## src/rtl/regfile_seq_pkg.sv

```systemverilog
// Shared types and constants for the bit-serial register-file sequencer.
package regfile_seq_pkg;

  localparam int D_WIDTH_DEF = 32;
  localparam int SEL_W_DEF   = 5;
  localparam int BIT_LAST    = D_WIDTH_DEF - 1;
  localparam int X0          = 0;

  typedef enum logic [1:0] {
    IDLE  = 2'd0,
    READ  = 2'd1,
    WRITE = 2'd2
  } state_t;

endpackage

```

## src/rtl/regfile_seq_if.sv

```systemverilog
// Request, register-file and serial-ALU signals of the sequencer.
// master = sequencer side, slave = decode / register file / ALU side.
interface regfile_seq_if #(
  parameter int D_WIDTH = 32,
  parameter int SEL_W   = 5
);
  logic               req_valid;
  logic               req_ready;
  logic [SEL_W-1:0]   req_rs1;
  logic [SEL_W-1:0]   req_rs2;
  logic [SEL_W-1:0]   req_rd;
  logic               req_wb;
  logic [SEL_W-1:0]   rf_regA_select;
  logic [SEL_W-1:0]   rf_regB_select;
  logic [SEL_W-1:0]   rf_bitPos;
  logic               rf_writeEn;
  logic               rf_data_in;
  logic               rf_portA;
  logic               rf_portB;
  logic               alu_opA;
  logic               alu_opB;
  logic               alu_first;
  logic               alu_last;
  logic               alu_res;
  logic               done;
  logic [D_WIDTH-1:0] result;

  modport master (
    input  req_valid, req_rs1, req_rs2, req_rd, req_wb, rf_portA, rf_portB, alu_res,
    output req_ready, rf_regA_select, rf_regB_select, rf_bitPos, rf_writeEn, rf_data_in,
           alu_opA, alu_opB, alu_first, alu_last, done, result
  );

  modport slave (
    output req_valid, req_rs1, req_rs2, req_rd, req_wb, rf_portA, rf_portB, alu_res,
    input  req_ready, rf_regA_select, rf_regB_select, rf_bitPos, rf_writeEn, rf_data_in,
           alu_opA, alu_opB, alu_first, alu_last, done, result
  );
endinterface

```

## src/rtl/regfile_seq_bitctr.sv

```systemverilog
// Bit-position counter shared by the READ and WRITE phases; wraps to 0
// after LAST and flags the final bit.
module regfile_seq_bitctr
  import regfile_seq_pkg::*;
#(
  parameter int W    = SEL_W_DEF,
  parameter int LAST = BIT_LAST
) (
  input  logic         clk,
  input  logic         rst,
  input  logic         clr,
  input  logic         en,
  output logic [W-1:0] cnt,
  output logic         last
);

  assign last = (cnt == W'(LAST));

  // Count bit positions; explicit wrap keeps non-power-of-two widths correct.
  always_ff @(posedge clk) begin
    if (rst || clr)  cnt <= '0;
    else if (en)     cnt <= last ? '0 : cnt + 1'b1;
  end

endmodule

```

## src/rtl/regfile_seq.sv

```systemverilog
// Sequencer for the bit-serial register file: READ phase streams rs1/rs2
// through the serial ALU into a shift buffer, optional WRITE phase streams
// the buffer back into rd over the port-A address.
module regfile_seq
  import regfile_seq_pkg::*;
#(
  parameter int D_WIDTH = D_WIDTH_DEF,
  parameter int SEL_W   = SEL_W_DEF
) (
  input  logic          clk,
  input  logic          rst,
  regfile_seq_if.master bus
);

  state_t             state;
  logic [SEL_W-1:0]   rs1Q, rs2Q, rdQ;
  logic               wbQ;
  logic [D_WIDTH-1:0] buffer;
  logic               doneQ;
  logic [SEL_W-1:0]   bitPos;
  logic               bitLast;

  regfile_seq_bitctr #(.W(SEL_W), .LAST(D_WIDTH - 1)) uCtr (
    .clk  (clk),
    .rst  (rst),
    .clr  (state == IDLE),
    .en   (state != IDLE),
    .cnt  (bitPos),
    .last (bitLast)
  );

  // Phase FSM, operand latches, result shift buffer and done pulse.
  always_ff @(posedge clk) begin
    if (rst) begin
      state  <= IDLE;
      rs1Q   <= '0;
      rs2Q   <= '0;
      rdQ    <= '0;
      wbQ    <= 1'b0;
      buffer <= '0;
      doneQ  <= 1'b0;
    end else begin
      doneQ <= 1'b0;
      unique case (state)
        IDLE: begin
          if (bus.req_valid) begin
            rs1Q  <= bus.req_rs1;
            rs2Q  <= bus.req_rs2;
            rdQ   <= bus.req_rd;
            wbQ   <= bus.req_wb;
            state <= READ;
          end
        end
        READ: begin
          // LSB-first capture of the ALU result.
          buffer <= {bus.alu_res, buffer[D_WIDTH-1:1]};
          if (bitLast) begin
            // x0 is never written, so a writeback to it skips WRITE.
            if (wbQ && rdQ != SEL_W'(X0)) begin
              state <= WRITE;
            end else begin
              state <= IDLE;
              doneQ <= 1'b1;
            end
          end
        end
        WRITE: begin
          // Rotate so the buffer holds the full result again at done.
          buffer <= {buffer[0], buffer[D_WIDTH-1:1]};
          if (bitLast) begin
            state <= IDLE;
            doneQ <= 1'b1;
          end
        end
        default: state <= IDLE;
      endcase
    end
  end

  // Register-file and ALU output muxing by phase; everything idles at 0.
  always_comb begin
    bus.rf_regA_select = '0;
    bus.rf_regB_select = '0;
    bus.rf_bitPos      = '0;
    bus.rf_writeEn     = 1'b0;
    bus.rf_data_in     = 1'b0;
    bus.alu_opA        = 1'b0;
    bus.alu_opB        = 1'b0;
    bus.alu_first      = 1'b0;
    bus.alu_last       = 1'b0;
    unique case (state)
      READ: begin
        bus.rf_regA_select = rs1Q;
        bus.rf_regB_select = rs2Q;
        bus.rf_bitPos      = bitPos;
        bus.alu_opA        = bus.rf_portA;
        bus.alu_opB        = bus.rf_portB;
        bus.alu_first      = (bitPos == '0);
        bus.alu_last       = bitLast;
      end
      WRITE: begin
        bus.rf_regA_select = rdQ;
        bus.rf_bitPos      = bitPos;
        // No write may land in a reset cycle.
        bus.rf_writeEn     = !rst;
        bus.rf_data_in     = buffer[0];
      end
      default: ;
    endcase
  end

  assign bus.req_ready = (state == IDLE);
  assign bus.done      = doneQ;
  assign bus.result    = buffer;

endmodule

```

## src/flat_wrapper.sv

```systemverilog
// flat-port wrapper written by rule: the top's interface ports become plain ports
module regfile_seq_flat import regfile_seq_pkg::*;
#(
  parameter int D_WIDTH = D_WIDTH_DEF,
  parameter int SEL_W   = SEL_W_DEF
)
  (clk, rst, bus_req_valid, bus_req_rs1, bus_req_rs2, bus_req_rd, bus_req_wb, bus_rf_portA, bus_rf_portB, bus_alu_res, bus_req_ready, bus_rf_regA_select, bus_rf_regB_select, bus_rf_bitPos, bus_rf_writeEn, bus_rf_data_in, bus_alu_opA, bus_alu_opB, bus_alu_first, bus_alu_last, bus_done, bus_result);
  regfile_seq_if #(.D_WIDTH(D_WIDTH), .SEL_W(SEL_W)) bus_i ();
  input  logic clk;
  input  logic rst;
  input wire logic [$bits(bus_i.req_valid)-1:0] bus_req_valid;
  input wire logic [$bits(bus_i.req_rs1)-1:0] bus_req_rs1;
  input wire logic [$bits(bus_i.req_rs2)-1:0] bus_req_rs2;
  input wire logic [$bits(bus_i.req_rd)-1:0] bus_req_rd;
  input wire logic [$bits(bus_i.req_wb)-1:0] bus_req_wb;
  input wire logic [$bits(bus_i.rf_portA)-1:0] bus_rf_portA;
  input wire logic [$bits(bus_i.rf_portB)-1:0] bus_rf_portB;
  input wire logic [$bits(bus_i.alu_res)-1:0] bus_alu_res;
  output wire logic [$bits(bus_i.req_ready)-1:0] bus_req_ready;
  output wire logic [$bits(bus_i.rf_regA_select)-1:0] bus_rf_regA_select;
  output wire logic [$bits(bus_i.rf_regB_select)-1:0] bus_rf_regB_select;
  output wire logic [$bits(bus_i.rf_bitPos)-1:0] bus_rf_bitPos;
  output wire logic [$bits(bus_i.rf_writeEn)-1:0] bus_rf_writeEn;
  output wire logic [$bits(bus_i.rf_data_in)-1:0] bus_rf_data_in;
  output wire logic [$bits(bus_i.alu_opA)-1:0] bus_alu_opA;
  output wire logic [$bits(bus_i.alu_opB)-1:0] bus_alu_opB;
  output wire logic [$bits(bus_i.alu_first)-1:0] bus_alu_first;
  output wire logic [$bits(bus_i.alu_last)-1:0] bus_alu_last;
  output wire logic [$bits(bus_i.done)-1:0] bus_done;
  output wire logic [$bits(bus_i.result)-1:0] bus_result;
  assign bus_i.req_valid = bus_req_valid;
  assign bus_i.req_rs1 = bus_req_rs1;
  assign bus_i.req_rs2 = bus_req_rs2;
  assign bus_i.req_rd = bus_req_rd;
  assign bus_i.req_wb = bus_req_wb;
  assign bus_i.rf_portA = bus_rf_portA;
  assign bus_i.rf_portB = bus_rf_portB;
  assign bus_i.alu_res = bus_alu_res;
  assign bus_req_ready = bus_i.req_ready;
  assign bus_rf_regA_select = bus_i.rf_regA_select;
  assign bus_rf_regB_select = bus_i.rf_regB_select;
  assign bus_rf_bitPos = bus_i.rf_bitPos;
  assign bus_rf_writeEn = bus_i.rf_writeEn;
  assign bus_rf_data_in = bus_i.rf_data_in;
  assign bus_alu_opA = bus_i.alu_opA;
  assign bus_alu_opB = bus_i.alu_opB;
  assign bus_alu_first = bus_i.alu_first;
  assign bus_alu_last = bus_i.alu_last;
  assign bus_done = bus_i.done;
  assign bus_result = bus_i.result;
  regfile_seq #(.D_WIDTH(D_WIDTH), .SEL_W(SEL_W)) u_core (.clk(clk), .rst(rst), .bus(bus_i));
endmodule
```

## config.mk

```make
export PLATFORM = ihp-sg13g2
export DESIGN_NAME = regfile_seq_flat
export DESIGN_NICKNAME = d
export VERILOG_FILES = /design/src/rtl/regfile_seq_pkg.sv /design/src/rtl/regfile_seq_if.sv /design/src/rtl/regfile_seq_bitctr.sv /design/src/rtl/regfile_seq.sv /design/src/flat_wrapper.sv
export SDC_FILE = /design/constraint.sdc
export NUM_CORES = 1
export LEC_CHECK = 0
export ABC_AREA = 1
export BUFFER_PORTS_ARGS = -buffer_cell sg13g2_buf_2
export CAP_MARGIN = 20
export CORE_UTILIZATION = 52
export DETAILED_ROUTE_END_ITERATION = 7
export MAX_ROUTING_LAYER = Metal4
export PLACE_DENSITY = 0.81
export SYNTH_ARGS = -nofsm -noshare
export SYNTH_HDL_FRONTEND = slang
export SYNTH_SLANG_ARGS = --single-unit
```

## constraint.sdc

```tcl
create_clock -name clk -period 0.97 [get_ports clk]
set_input_delay 0.194 -clock clk [delete_from_list [all_inputs] [get_ports clk]]
set_output_delay 0.194 -clock clk [all_outputs]
set_load 0.005 [all_outputs]
```

## ihp-sg13g2_excerpts/config.mk

```make
# Excerpt of ihp-sg13g2/config.mk
# A value set with ?= is a default, which the design's own settings replace.
export DONT_USE_CELLS += \
sg13g2_lgcp_1 \
sg13g2_sighold \
sg13g2_slgcp_1 \
sg13g2_dfrbp_2
export IO_PLACER_V ?= Metal2
export IO_PLACER_H ?= Metal3
export CORE_MARGIN ?= 17.5
export PLACE_DENSITY ?= 0.65
export MIN_ROUTING_LAYER    ?= Metal2
export MAX_ROUTING_LAYER    ?= Metal5
```

## ihp-sg13g2_excerpts/tech.lef

```lef
# Excerpt of ihp-sg13g2/lef/sg13g2_tech.lef
LAYER Metal2
  TYPE ROUTING ;
  DIRECTION VERTICAL ;
  PITCH 0.48 ;
  WIDTH 0.20 ;
END Metal2
LAYER Metal3
  TYPE ROUTING ;
  DIRECTION HORIZONTAL ;
  PITCH 0.42 ;
  WIDTH 0.20 ;
END Metal3
LAYER Metal4
  TYPE ROUTING ;
  DIRECTION VERTICAL ;
  PITCH 0.48 ;
  WIDTH 0.20 ;
END Metal4
LAYER Metal5
  TYPE ROUTING ;
  DIRECTION HORIZONTAL ;
  PITCH 0.42 ;
  WIDTH 0.20 ;
END Metal5
# Excerpt of ihp-sg13g2/lef/sg13g2_stdcell.lef
SITE CoreSite
  CLASS CORE ;
  SIZE 0.48 BY 3.78 ;
END CoreSite
```

## ihp-sg13g2_excerpts/setRC.tcl

```tcl
# Excerpt of ihp-sg13g2/setRC.tcl
# Resistance in kohm and capacitance in pF, per um of wire. Final timing uses extracted values instead.
set_layer_rc -layer Metal2 -resistance 2.53519E-03 -capacitance 1.69121E-04
set_layer_rc -layer Metal3 -resistance 1.54329E-03 -capacitance 1.82832E-04
set_layer_rc -layer Metal4 -resistance 6.31424E-04 -capacitance 1.66454E-04
set_layer_rc -layer Metal5 -resistance 6.84051E-04 -capacitance 8.57431E-05
set_wire_rc -signal -resistance 2.07259E-03 -capacitance 1.73072E-04
set_wire_rc -clock -resistance 2.48603E-03 -capacitance 1.44812E-04
```

## ihp-sg13g2_excerpts/cells.lib

```liberty
/* Parts of the Liberty data used for synthesis and timing (excerpt, values as in the source).
   Cells: for some kinds of gate, the type with the most total area after synthesis of the first
   run. It also covers part of the worst setup path after synthesis of the first run. Some of that
   path's arcs have their delay table, in full. Further tables are examples, with their first few
   index points only. Everything else is left out. */
/* ihp-sg13g2/lib/sg13g2_stdcell_typ_1p20V_25C.lib */
library (sg13g2_stdcell_typ_1p20V_25C) {
  delay_model : table_lookup;
  capacitive_load_unit (1,pf);
  leakage_power_unit : "1pW";
  time_unit : "1ns";
  voltage_unit : "1V";
  input_threshold_pct_fall : 50;
  input_threshold_pct_rise : 50;
  nom_temperature : 25;
  nom_voltage : 1.2;
  output_threshold_pct_fall : 50;
  output_threshold_pct_rise : 50;
  slew_lower_threshold_pct_fall : 20;
  slew_lower_threshold_pct_rise : 20;
  slew_upper_threshold_pct_fall : 80;
  slew_upper_threshold_pct_rise : 80;
  operating_conditions (sg13g2_stdcell_typ_1p20V_25C) {
    process : 1;
    temperature : 25;
    voltage : 1.2;
  }
  power_lut_template (POWER_7x7ds1) {
    variable_1 : input_transition_time;
    variable_2 : total_output_net_capacitance;
  }
  lu_table_template (TIMING_DELAY_7x7ds1) {
    variable_1 : input_net_transition;
    variable_2 : total_output_net_capacitance;
  }
  power_lut_template (passive_POWER_7x1ds1) {
    variable_1 : input_transition_time;
  }
  cell (sg13g2_a21oi_1) {
    area : 9.072;
    cell_leakage_power : 114.477;
    pin (Y) {
      direction : "output";
      function : "!((A1*A2)+B1)";
      max_capacitance : 0.3;
    }
    pin (A1) {
      direction : "input";
      capacitance : 0.00301392;
      rise_capacitance : 0.00298592;
      fall_capacitance : 0.00304192;
    }
    pin (A2) {
      direction : "input";
      capacitance : 0.00304949;
      rise_capacitance : 0.00309582;
      fall_capacitance : 0.00300316;
    }
    pin (B1) {
      direction : "input";
      capacitance : 0.00287829;
      rise_capacitance : 0.0029488;
      fall_capacitance : 0.00280779;
    }
  }
  cell (sg13g2_dfrbpq_1) {
    area : 48.9888;
    cell_leakage_power : 510.516;
    pin (Q) {
      direction : "output";
      function : "IQ";
      max_capacitance : 0.3;
      timing () {
        related_pin : "CLK";
        timing_sense : non_unate;
        timing_type : rising_edge;
        cell_rise (TIMING_DELAY_7x7ds1) {
          index_1 ("0.0186, 0.0966, 0.174, 0.3294, 0.6408, 1.263, 2.5074");
          index_2 ("0.001, 0.0234, 0.039, 0.0648, 0.108, 0.18, 0.3");
          values ( \
            "0.156312, 0.221556, 0.264872, 0.336742, 0.456284, 0.655461, 0.98727", \
            "0.193883, 0.259702, 0.303134, 0.374646, 0.494267, 0.693571, 1.02603", \
            "0.219552, 0.28525, 0.328671, 0.400172, 0.519756, 0.718981, 1.05283", \
            "0.258003, 0.323679, 0.367198, 0.438686, 0.558207, 0.75734, 1.0894", \
            "0.313349, 0.378983, 0.422406, 0.494019, 0.613563, 0.812697, 1.14462", \
            "0.389671, 0.455303, 0.498808, 0.570266, 0.689911, 0.889149, 1.22102", \
            "0.492522, 0.55849, 0.601935, 0.673454, 0.793027, 0.992345, 1.32417" \
          );
        }
      }
    }
    pin (CLK) {
      direction : "input";
      capacitance : 0.00276968;
      rise_capacitance : 0.00296935;
      fall_capacitance : 0.00253673;
      internal_power () {
        rise_power (passive_POWER_7x1ds1) {
          index_1 ("0.0186, 0.0966");
          values ( \
            "0.0110468, 0.0106605" \
          );
        }
      }
    }
    pin (D) {
      direction : "input";
      capacitance : 0.00141962;
      rise_capacitance : 0.00140953;
      fall_capacitance : 0.00142972;
    }
    pin (RESET_B) {
      direction : "input";
      capacitance : 0.00508666;
      rise_capacitance : 0.00509659;
      fall_capacitance : 0.00507838;
    }
    ff (IQ,IQN) {
      clear : "RESET_B'";
      clocked_on : "CLK";
      next_state : "D";
    }
  }
  cell (sg13g2_inv_1) {
    area : 5.4432;
    cell_leakage_power : 63.0032;
    pin (Y) {
      direction : "output";
      function : "!(A)";
      max_capacitance : 0.3;
    }
    pin (A) {
      direction : "input";
      capacitance : 0.00286745;
      rise_capacitance : 0.0029192;
      fall_capacitance : 0.00281571;
    }
  }
  cell (sg13g2_nor2_1) {
    area : 7.2576;
    cell_leakage_power : 82.9235;
    pin (Y) {
      direction : "output";
      function : "!(A+B)";
      max_capacitance : 0.3;
    }
    pin (A) {
      direction : "input";
      capacitance : 0.00304068;
      rise_capacitance : 0.00301218;
      fall_capacitance : 0.00306918;
    }
    pin (B) {
      direction : "input";
      capacitance : 0.00291906;
      rise_capacitance : 0.00299277;
      fall_capacitance : 0.00284534;
    }
  }
  cell (sg13g2_nor2_2) {
    area : 10.8864;
    pin (Y) {
      direction : "output";
      function : "!(A+B)";
      max_capacitance : 0.3;
      timing () {
        related_pin : "B";
        timing_sense : negative_unate;
        timing_type : combinational;
        cell_rise (TIMING_DELAY_7x7ds1) {
          index_1 ("0.0186, 0.0966, 0.174, 0.3294, 0.6408, 1.263, 2.5074");
          index_2 ("0.001, 0.0234, 0.039, 0.0648, 0.108, 0.18, 0.3");
          values ( \
            "0.0310609, 0.0993172, 0.144975, 0.219761, 0.344584, 0.552478, 0.899323", \
            "0.0515849, 0.133242, 0.179925, 0.255235, 0.380412, 0.588677, 0.935714", \
            "0.062146, 0.161613, 0.212425, 0.289809, 0.415365, 0.623506, 0.970105", \
            "0.0767924, 0.204997, 0.266687, 0.354271, 0.486423, 0.696637, 1.04305", \
            "0.0960221, 0.26652, 0.346924, 0.456857, 0.612191, 0.839146, 1.19266", \
            "0.121341, 0.34647, 0.454533, 0.599503, 0.797765, 1.07213, 1.46405", \
            "0.153764, 0.45101, 0.594452, 0.790402, 1.05603, 1.41106, 1.90204" \
          );
        }
      }
    }
    pin (A) {
      direction : "input";
      capacitance : 0.00580332;
      rise_capacitance : 0.0057576;
      fall_capacitance : 0.00584904;
    }
    pin (B) {
      direction : "input";
      capacitance : 0.00560432;
      rise_capacitance : 0.00575112;
      fall_capacitance : 0.00545751;
    }
  }
  cell (sg13g2_o21ai_1) {
    area : 9.072;
    cell_leakage_power : 126.64;
    pin (Y) {
      direction : "output";
      function : "!((A1+A2)*B1)";
      max_capacitance : 0.3;
      internal_power () {
        related_pin : "B1";
        rise_power (POWER_7x7ds1) {
          index_1 ("0.0186, 0.0966, 0.174");
          index_2 ("0.001, 0.0234");
          values ( \
            "0.00172614, 0.00224959", \
            "0.00156982, 0.00200902", \
            "0.00172095, 0.00186158" \
          );
        }
      }
    }
    pin (A1) {
      direction : "input";
      capacitance : 0.00337155;
      rise_capacitance : 0.00346418;
      fall_capacitance : 0.00327892;
    }
    pin (A2) {
      direction : "input";
      capacitance : 0.0033406;
      rise_capacitance : 0.00352754;
      fall_capacitance : 0.00315366;
    }
    pin (B1) {
      direction : "input";
      capacitance : 0.00320963;
      rise_capacitance : 0.00329962;
      fall_capacitance : 0.00311964;
    }
  }
}
```

# After elaboration in Yosys (flattened, before gate mapping)
# Cells that the tools add are included.
# word_totals
reg_bits	56
in_bits	22
out_inout_bits	55
wordCells	46
# op_classes
n_addsub	1
n_eq_ne	6
mux	20
reduce_logical	11
# ops
cell	n
case mux 32 bit (2 select lines)	1
2-to-1 mux 5 bit	3
case mux 5 bit (2 select lines)	1
2-to-1 mux 1 bit	9
2-to-1 mux 2 bit	4
case mux 2 bit (3 select lines)	1
adder 5 x 1 -> 5 bit, second input constant	1
equality test 5 bit, second input constant	1
zero test 5 bit	1
nonzero test 5 bit	1
inequality test 2 x 1 -> 1 bit, second input constant	2
nonzero test 2 bit	2
AND reduction 3 bit	1
equality test 2 x 1 -> 1 bit, second input constant	1
equality test 2 bit, second input constant	1
zero test 2 bit	1
inequality test 2 bit, second input constant	1
case mux 1 bit (2 select lines)	1
AND reduction 2 bit	1
OR reduction 2 bit	1
logical AND 1 bit	1
zero test 1 bit	1
logical OR 1 bit	1

# Longest topological paths before layout
# Gate-level depths: netlist of the first run.
# depth
word_depth	5
ltp_mapped	8
depth_no_buf	8

# Cells and area by module
# Synthesis of the first run repeated with hierarchy kept, for this count alone.
# unflattened
cells_unflattened	302
hier_area_um2	5073.1
# by_module_without_submodules
mod	instances	cells_per_inst	area_per_inst_um2	seq_area_each_um2
regfile_seq	1	272	4604.9	2498.4
regfile_seq_bitctr	1	30	468.1	244.9

# Least setup slack after synthesis of the first run
# OpenSTA, ideal clock, no wires.
# synth_timing
path_kind	register to output
startpoint	register u_core.state[1]
endpoint	output port bus_rf_bitPos[2]
arrival_ns	0.708
required_time_ns	0.776
setup_slack_ns	0.068
path_stages_with_launch	8
n_path_buf	1
path_cell_list	dfrbpq_1 inv_2 nor2_2 inv_2 nand2_2 inv_8 buf_4 nor2_1
# synth_via
elab_chain_cells	3
word_cells_on_any_way	4
cone_classes	2 x eq/ne; 1 x mux; 1 x reduce/logical
# synth_lines
element	line	source
from (decl)	regfile_seq.sv:15	state_t state;
from (signal assigned)	regfile_seq.sv:35	state <= IDLE;
from (signal assigned)	regfile_seq.sv:51	state <= READ;
from (signal assigned)	regfile_seq.sv:60	state <= WRITE;
equality test 2 bit or equality test 2 x 1 -> 1 bit (tied branches)	regfile_seq.sv:91	unique case (state)
OR reduction 2 bit (no line) *	-	
2-to-1 mux 5 bit *	regfile_seq.sv:91	
to (decl)	flat_wrapper.sv:22	output wire logic [$bits(bus_i.rf_bitPos)-1:0] bus_rf_bitPos;
# Every way passes the cells marked *; elsewhere a longest branch is shown, timed or not.

# Worst setup path in the final report of the first run
# layout_timing
startpoint	register u_core.state[1]
endpoint	output port bus_rf_bitPos[1]
# Same word-level chain as after synthesis.

# Use of the excerpt's cells after synthesis of the first run
# synth_cells_by_type
lib_cell	n	area_um2
dfrbpq_1	56	2743.4
o21ai_1	53	480.8
a21oi_1	50	453.6
inv_1	38	206.8
nor2_1	20	145.2
nor2_2	1	10.9
types not in the excerpt (16)	51	517.1
all cells	269	4557.8

# Worst setup path after synthesis of the first run, arc by arc
# OpenSTA, ideal clock, no wires.
# synth_path_start
path_kind	register to output
launch_clk_at_ns	0.0000
# synth_arcs
lib_cell	arc	edge_in_out	input_transition_ns	load_cap_pF	cell_delay_ns	out_arrival_ns
dfrbpq_1	CLK->Q	rise->rise	0.0000	0.0122	0.1801	0.1801
inv_2	A->Y	rise->fall	0.0604	0.0110	0.0415	0.2216
nor2_2	B->Y	fall->rise	0.0299	0.0265	0.1134	0.3350
inv_2	A->Y	rise->fall	0.1272	0.0112	0.0584	0.3933
nand2_2	A->Y	fall->rise	0.0412	0.0500	0.1035	0.4968
inv_8	A->Y	rise->fall	0.1192	0.0417	0.0540	0.5508
buf_4	A->X	fall->fall	0.0382	0.0294	0.0916	0.6424
nor2_1	B->Y	fall->rise	0.0376	0.0050	0.0652	0.7076
# synth_capture
arrival_ns	0.7076
required_time_ns	0.7760
setup_slack_ns	0.0684

==> flow_metrics.py, run 1 <==
metrics = {
    "clock_network": {
        "cts_hold_buffers": 0,
        "clk_latency_ps": 230,
        "cts.clk_slew.worst_paths_ps": 50,
        "h-tree-depth": 3,
        "numCtsBuffers": 9,
        "cts_sinks": 56,
        "cts_root_buf": "buf_4",
        "clock_path_buffers": 2,
        "cts_tree": "done",
    },
    "floorplan": {
        "die_y_um": 129,
        "die-area_um2": 16500,
        "io_pins": 77,
        "die_w_um": 129,
        "start_util_pct": 54.0,
        "nWellTaps": 0,
        "row_count": 24,
        "core-area_um2": 8450,
    },
    "status": {
        "status": "finished with violations",
        "violations": "setup timing",
    },
    "final_layout": {
        "final_core_util_pct": 72.5,
        "register_area_um2": 2750,
        "n_fill_cell": 395,
        "multi_input_area_um2": 1420,
        "areaGrowthSynthToFinish_pct": 34.4,
        "final_area_um2": 6130,
        "final_layout_size_suffix_gt1_share_pct": 31.7,
        "antenna_cells": 0,
        "layout.nets": 459,
    },
    "power_and_ir_drop": {
        "power_mw": 4.70,
        "power.leakage_nw": 183,
        "irDropWorstVdd_v": 0.00968,
        "p_per_area_nw_per_um2": 768,
    },
    "route": {
        "drtPass1Iterations": 4,
        "drt_iter0_drc": 76,
        "metal3_length_mm": 3.36,
        "drt-metal2-wl_mm": 5.01,
        "routed_wl_mm": 8.55,
        "remaining_drc_errors": 0,
        "ant_nets": 0,
        "num_vias": 2119,
        "wl_per_cell_um": 19.7,
        "viasPerCell": 4.87,
        "route.metal4.wl_um": 180,
    },
    "placement": {
        "gp_congestion": 0.622,
        "portBuffers": 76,
        "dp_hpwl_mm": 6.87,
        "dp_slack_ps": -34.3,
        "place_area_um2": 5710,
    },
    "setup_path": {
        "endpoint_kind": "primary output",
        "critPathKind": "flop to primary output",
        "startpoint": "u_core.state[1]$_SDFFE_PP0P_",
        "cp-start-kind": "flop",
        "crit_required_ps": 780,
        "crit_path_max_fanout": 4,
        "cp.arrival_ps": 900,
        "regToRegStartpoint": "u_core.state[1]$_SDFFE_PP0P_",
    },
    "sta": {
        "rsz0062_at_grt": "yes",
        "setup_viol": 21,
        "slew_headroom_pct": 89.7,
        "finalMaxSlewViolations": 0,
        "min_period_over_period_pct": 113,
        "final_hold_viol_count": 0,
        "skew_ps": 6.61,
        "fmax_ghz": 0.916,
        "drv_fanout": 0,
        "setup_slack_ps": -121,
        "min_period_ps": 1090,
        "fin_tns_setup_ps": -1630,
        "tightest_slew_ps": 257,
    },
    "synthesis": {
        "yosys.cell_count.top_type": "dfrbpq_1",
        "yosys-top-cells-count": "56 x dfrbpq_1, 53 x o21ai_1, 50 x a21oi_1",
        "synth_top_area_share_pct": 60.2,
        "synth.area.top_cells": "dfrbpq_1 60%, o21ai_1 11%, a21oi_1 10%, inv_1 4.5%, nor2_1 3.2%",
        "mappedNetlistArea_um2": 4560,
        "yosysTopAreaCell": "dfrbpq_1",
        "synthFlopType": "dfrbpq_1",
        "ys_seq_elements": 56,
        "synth_seq_area_share_pct": 60.2,
        "ys_types": 22,
        "postSynthAreaPerCell_um2": 16.9,
        "syn_inst": 269,
        "yosys_warnings": 1,
    },
    "global_routing": {
        "overflow": 0,
        "grt_max_degree": 9,
        "grt_pass1_vias": 2241,
        "grt_pass1_wl_mm": 13.6,
        "grt_antenna_before_repair": 0,
        "track_usage_pct": 10.1,
    },
    "min_path": {
        "min_from": "rst",
        "min_path_type": "primary input to flop",
    },
    "flow_run": {
        "drv_cap": 0,
    },
}
power breakdown:
group / internal [mW] / switching, mW
clock network: 0.343 / 0.455
registers: 3.33 / 0.0617
logic: 0.241 / 0.273
cell type report:
type / instances / share of cell area, %
clock buffers: 9 / 2.13
inverters: 41 / 4.03
multi-input cells: 156 / 23.2
flip-flops and latches: 56 / 45.0
tie cells: 56 / 6.63
repair buffers: 117 / 19.1
state kept, by name, indices dropped and copies added (netlist names):
| register | cells |
|---|---|
| u_core.bus.result | 32 |
| u_core.rdQ | 5 |
| u_core.rs1Q | 5 |
| u_core.rs2Q | 5 |
| u_core.uCtr.cnt | 5 |
| u_core.state | 2 |
| u_core.bus.done | 1 |
| u_core.wbQ | 1 |
logic make-up after synthesis:
logic type | Yosys count | synth area share, %
other cells | 1 | 0.159
compound gates | 103 | 20.5
simple gates | 52 | 9.43
buf+inv | 56 | 9.39
xor+xnor | 1 | 0.318
flops | 56 | 60.2
per-layer routing:
metal / up-vias / global-route usage [%] / part of all wire (%)
Metal1: 1201 / - / -
Metal2: 898 / 19.9 / 59
Metal3: 20 / 10.4 / 39
Metal4: 0 / 0 / 2.1
Metal5: - / - / 0
placed cells by master, fill, tap and decap left out:
master,synthesis,layout
nor3_1,3,3
dfrbpq_2,0,6
nor2_2,1,6
inv_8,1,1
a21oi_1,50,50
nor2_1,20,15
buf_1,6,13
o21ai_1,53,53
buf_4,1,20
nand3_1,3,3
buf_2,4,88
inv_4,0,1
buf_8,4,5
nor2b_2,1,3
nor3_2,1,1
nand2_1,13,12
xnor2_1,1,1
inv_2,2,3
nor4_2,0,1
tiehi,1,56
dfrbpq_1,56,50
nand2_2,2,3
inv_1,38,36
nor2b_1,7,5
through the flow:
stage,cells,hold slack (ps)
2_1_floorplan,324,247
3_5_place_dp,416,283
6_report,435,114
4_1_cts,436,106
5_1_grt,435,96.2
3_3_place_gp,416,273
worst paths after layout:
path | cells after the start | endpoint | slack, ps
max | 8 | bus_rf_bitPos[1] | -120
min | 2 | u_core.state[0]$_SDFFE_PP0P_ | 110
max reg2reg | 9 | u_core.bus.result[20]$_SDFFE_PP0P_ | 20
min reg2reg | 2 | u_core.rs2Q[2]$_SDFFE_PP0P_ | 300
critical path: stages, from the launching register on:
cell and delay [ps]:
dfrbpq_2 210, inv_4 30, nor2_2 70, inv_2 40, nand2_2 70, inv_8 40
buf_8 70, nor2b_1 50, buf_2 80
what timing repair did:
action                                  4_1_cts  5_1_grt
setup buffers                                12        5
pin swaps                                     4        5
gates cloned                                  0        0
hold endpoints to repair                      0        0
endpoints found under the setup margin       40       63
resized for setup                            29       25
Power figures use the tool's default switching activity.
==> run 2, diff against run 1 <==
- CORE_ASPECT_RATIO: not set -> 1.4
- GPL_TIMING_DRIVEN: not set -> 0
==> run 2 against run 1 <==
  * The run still ends with setup timing unresolved
  * Worst hold slack lost 7.0 ps
  * Setup slack got worse by 120 ps
  * Die area rose by 0.57%
  * Fmax is 9.8% lower
  * Via count up 21%
  * Register-to-register slack got worse by 260 ps
  * Wire length rose by 39%
  * Critical path depth rose by 3
  * Final area grew 14%
  * Sequential share of layout area is 5.6 points lower
  * Global-route usage is 1.2 points higher
==> flow_metrics.py, run 2 (synthesized netlist as in run 1, its figures left out) <==
metrics = {
    "power_and_ir_drop": {
        "irDropWorstVdd_v": 0.0101,
        "power.leakage_nw": 150,
        "p_per_area_nw_per_um2": 724,
    },
    "sta": {
        "min_period_ps": 1210,
        "skew_ps": 6.65,
        "drv_fanout": 0,
        "rsz0062_at_grt": "yes",
        "tightest_slew_ps": 279,
        "slew_headroom_pct": 88.9,
        "fmax_ghz": 0.827,
        "finalHoldWorstSlack_ps": 106,
        "finalMaxSlewViolations": 0,
        "setup_viol": 53,
        "setup_slack_ps": -240,
        "min_period_over_period_pct": 125,
        "final_hold_viol_count": 0,
    },
    "floorplan": {
        "io_pins": 77,
        "die_y_um": 146,
        "row_count": 28,
        "core-area_um2": 8330,
        "die_w_um": 114,
        "start_util_pct": 54.7,
        "nWellTaps": 0,
        "die-area_um2": 16600,
    },
    "global_routing": {
        "grt_pass1_wl_mm": 14.9,
        "grt_pass1_vias": 2403,
        "track_usage_pct": 11.3,
        "overflow": 0,
        "grt_max_degree": 9,
        "grt_antenna_before_repair": 0,
    },
    "final_layout": {
        "layout.nets": 486,
        "layout_commonest_cell": "buf_2",
        "largest_register_ffs": 32,
        "n_fill_cell": 297,
        "layout_common_cells": "85 x buf_2, 56 x tiehi, 54 x dfrbpq_1",
        "final_area_um2": 6980,
        "antenna_cells": 0,
        "areaGrowthSynthToFinish_pct": 53.2,
        "final_layout_size_suffix_gt1_share_pct": 34.4,
    },
    "clock_network": {
        "numCtsBuffers": 9,
        "cts_hold_buffers": 0,
        "cts.clk_slew.worst_paths_ps": 50,
        "h-tree-depth": 3,
        "cts_sinks": 56,
        "clock_path_buffers": 2,
        "cts_root_buf": "buf_4",
        "clk_latency_ps": 240,
        "cts_tree": "done",
    },
    "placement": {
        "portBuffers": 76,
        "gp_congestion": 0.685,
        "dp_slack_ps": -517,
        "place_area_um2": 5760,
        "dp_hpwl_mm": 7.49,
    },
    "route": {
        "drtPass1Iterations": 4,
        "wl_per_cell_um": 25.7,
        "num_vias": 2565,
        "ant_nets": 0,
        "viasPerCell": 5.55,
        "remaining_drc_errors": 0,
        "routed_wl_mm": 11.9,
        "drt_iter0_drc": 197,
    },
    "setup_path": {
        "cp.arrival_ps": 1330,
        "crit_required_ps": 1090,
        "crit_path_max_fanout": 8,
        "critPathKind": "flop to flop",
        "endpoint_kind": "flop",
        "cp-start-kind": "flop",
    },
    "status": {
        "violations": "setup timing",
        "status": "finished with violations",
    },
    "flow_run": {
        "drv_cap": 0,
    },
    "min_path": {
        "min_path_type": "primary input to flop",
    },
}
[run 2: per-stage QoR]
| stage | TNS, ps | util [%] | cells | total power, mW |
|---|---|---|---|---|
| after floorplan | 0 | - | 324 | 3.69 |
| after global placement | -467 | 67.8 | 400 | 3.89 |
| after detailed placement | -13060 | 69.2 | 416 | 3.93 |
| after CTS | -7400 | 75.2 | 448 | 4.79 |
| after global routing | -10590 | 83.8 | 462 | 5.22 |
| final | -7770 | 83.8 | 462 | 5.06 |
[run 2: area by class of cell]
| class | count | area [µm²] | share of cell area [%] |
|---|---|---|---|
| tie | 56 | 406 | 5.82 |
| clock buffer | 9 | 131 | 1.87 |
| inverter | 41 | 256 | 3.66 |
| sequential | 56 | 2750 | 39.3 |
| multi-input combinational | 156 | 1490 | 21.3 |
| buffer | 14 | 330 | 4.73 |
| timing repair buffer | 130 | 1630 | 23.3 |
[run 2: path summary, 6_finish.rpt]
kind,start,end,slack (ps),cells past startpoint
max,u_core.state[1]$_SDFFE_PP0P_,u_core.bus.result[9]$_SDFFE_PP0P_,-240,11
min,rst,u_core.bus.result[31]$_SDFFE_PP0P_,110,2
max reg2reg,u_core.state[1]$_SDFFE_PP0P_,u_core.bus.result[9]$_SDFFE_PP0P_,-240,11
min reg2reg,u_core.wbQ$_SDFFE_PP0P_,u_core.wbQ$_SDFFE_PP0P_,300,2
[run 2: where the power goes]
part	internal (mW)	switching, mW	total, mW
sequential	3.33	0.0725	3.40
clock	0.343	0.479	0.822
combinational	0.456	0.378	0.833
total	4.13	0.929	5.06
[run 2: repair_timing]
item                                    in CTS  in global routing
endpoints found under the setup margin      67                 69
setup buffers                               29                 24
pin swaps                                    6                 21
resized for setup                           36                 82
cloned                                       0                  0
[run 2: routing by layer]
layer   GRT usage, %  up-vias  wire length [µm]
Metal2          21.1     1173              6260
Metal4             0        0              1100
Metal5             -        -                 0
Metal3          12.5      130              4520
Metal1             -     1262                 -
[run 2: worst max-delay path: stages (launching register included)]
cell and delay (ps):
dfrbpq_2 210, inv_4 30, nand2_2 50, buf_2 90, nand2_2 100, buf_2 120, buf_8 90, buf_16 80
buf_16 70, buf_1 60, o21ai_1 130, a21oi_1 60
==> run 3, diff against run 2 <==
- CORE_ASPECT_RATIO: 1.4 -> 1.2
- CORE_UTILIZATION: 52 -> 47
- PLACE_DENSITY: 0.81 -> 0.77
- SKIP_CTS_REPAIR_TIMING: not set -> 1
- clock period: 0.97 -> 1.1 ns (I/O delays scaled with it)
==> run 3 against run 2 <==
  * Critical path depth down 1
  * Register-to-register slack better by 130 ps
  * Critical endpoint is now bus_rf_bitPos[0]
  * Setup slack worse by 39 ps
  * Clock skew down 1.1 ps
  * Critical path type is now flop to primary output
  * Via count shrank 10%
  * The run still ends with setup timing unresolved
==> flow_metrics.py, run 3 (synthesized netlist as in run 1, its figures left out) <==
metrics = {
    "power_and_ir_drop": {
        "irDropWorstVdd_v": 0.00616,
        "power.leakage_nw": 231,
        "p_per_area_nw_per_um2": 667,
    },
    "final_layout": {
        "finalNonFillerCells": 454,
        "largest_register_ffs": 32,
        "layout_commonest_cell": "buf_2",
        "antenna_cells": 0,
        "layout.nets": 478,
        "final_area_um2": 6360,
        "final_layout_size_suffix_gt1_share_pct": 28.2,
        "final_core_util_pct": 67.4,
        "layout_common_cells": "84 x buf_2, 56 x tiehi, 53 x o21ai_1",
        "areaGrowthSynthToFinish_pct": 39.6,
        "n_fill_cell": 481,
    },
    "clock_network": {
        "clk_latency_ps": 240,
        "clock_path_buffers": 2,
        "numCtsBuffers": 9,
        "cts_root_buf": "buf_4",
        "cts_tree": "done",
        "h-tree-depth": 3,
        "cts_sinks": 56,
        "cts.clk_slew.worst_paths_ps": 50,
    },
    "placement": {
        "dp_hpwl_mm": 7.53,
        "place_area_um2": 5760,
        "portBuffers": 76,
        "gp_congestion": 0.664,
        "dp.cells": 416,
    },
    "floorplan": {
        "nWellTaps": 0,
        "row_count": 28,
        "core-area_um2": 9450,
        "io_pins": 77,
        "die_y_um": 143,
        "start_util_pct": 48.2,
        "die_w_um": 125,
        "die-area_um2": 17800,
    },
    "setup_path": {
        "crit_top_cell": "buf_16",
        "critPathKind": "flop to primary output",
        "slowest_delay_ps": 210,
        "crit_required_ps": 880,
        "endpoint_kind": "primary output",
        "crit_path_max_fanout": 7,
        "cp-start-kind": "flop",
        "path_cells": "inv_4 -> nor2_2 -> inv_2 -> nand2_2 -> inv_8 -> buf_16 -> buf_16 -> buf_16 -> nor2b_1 -> buf_2",
        "cp.arrival_ps": 1160,
        "crit_slowest_cell": "dfrbpq_2",
    },
    "global_routing": {
        "grt_max_degree": 9,
        "grt_pass1_vias": 2236,
        "track_usage_pct": 10.4,
        "overflow": 0,
        "grt_pass1_wl_mm": 14.1,
        "grt_antenna_before_repair": 0,
    },
    "route": {
        "num_vias": 2304,
        "viasPerCell": 5.07,
        "ant_nets": 0,
        "wl_per_cell_um": 22.2,
        "drt_iter0_drc": 130,
        "remaining_drc_errors": 0,
        "drtPass1Iterations": 4,
        "routed_wl_mm": 10.1,
    },
    "sta": {
        "rsz0062_at_grt": "yes",
        "finalMaxSlewViolations": 0,
        "drv_fanout": 0,
        "fmax_ghz": 0.725,
        "setup_viol": 30,
        "min_period_ps": 1380,
        "setup_slack_ps": -279,
        "min_period_over_period_pct": 125,
        "slew_headroom_pct": 89.4,
        "tightest_slew_ps": 267,
        "final_hold_viol_count": 0,
        "skew_ps": 5.56,
    },
    "status": {
        "violations": "setup timing",
        "status": "finished with violations",
    },
    "flow_run": {
        "drv_cap": 0,
    },
    "min_path": {
        "min_path_type": "primary input to flop",
    },
}
==> run 3: cell count changes in the layout (fill, tap and decap cells not counted), moves of 2 or more <==
| cell | previous run | this run |
|---|---|---|
| dfrbpq_2 | 2 | 4 |
| nor2b_2 | 4 | 1 |
| buf_8 | 12 | 6 |
| nor2b_1 | 4 | 7 |
| buf_16 | 14 | 4 |
| nor2_2 | 11 | 4 |
| dfrbpq_1 | 54 | 52 |
| buf_4 | 13 | 11 |
| a21oi_1 | 43 | 47 |
| nor2_1 | 10 | 17 |
| buf_1 | 29 | 40 |
| a21oi_2 | 7 | 3 |
==> run 3: final cells by class <==
type                       instances  area, µm²  area share, %
inverter                          41        245           3.85
multi-input combinational        156       1430           22.4
clock buffer                       9        131           2.05
timing repair buffer             122       1210           19.0
tie                               56        406           6.39
sequential                        56       2750           43.2
buffer                            14        198           3.11
==> run 3: path summary, 6_finish.rpt <==
check	start	to	slack, ps	cells after the start
worst max register to register	u_core.state[1]$_SDFFE_PP0P_	u_core.bus.result[22]$_SDFFE_PP0P_	-110	11
worst min-delay path	rst	u_core.state[0]$_SDFFE_PP0P_	120	2
worst min register to register	u_core.uCtr.cnt[0]$_SDFFE_PP0P_	u_core.uCtr.cnt[0]$_SDFFE_PP0P_	280	1
worst max-delay path	u_core.state[1]$_SDFFE_PP0P_	bus_rf_bitPos[0]	-280	10
==> run 3: critical path: cells and delay by family (launching register included) <==
kind,cells,cell delay (ps)
buf+inv,7,430
simple gates,3,260
flops,1,210
==> run 3: routing by layer <==
layer   global-route usage [%]  vias up  wire length, µm
Metal4                   0.166        0              304
Metal3                    11.0       49             4290
Metal5                       -        -                0
Metal2                    19.8     1010             5470
Metal1                       -     1245                -
==> run 3: power breakdown <==
part	total [mW]	internal (mW)	switching [mW]
clock network	0.719	0.302	0.417
registers	2.99	2.94	0.0563
logic	0.533	0.257	0.276
total	4.24	3.50	0.749
==> run 3: through the flow <==
step                TNS, ps  total power [mW]  setup WS, ps  hold WS [ps]
floorplan                 0              3.25           172           256
global placement      -15.0              3.43         -5.28           272
detailed placement    -6860              3.47          -411           274
CTS                  -10920              4.16          -683           115
global route          -5930              4.39          -364           106
finish                -3090              4.24          -279           120
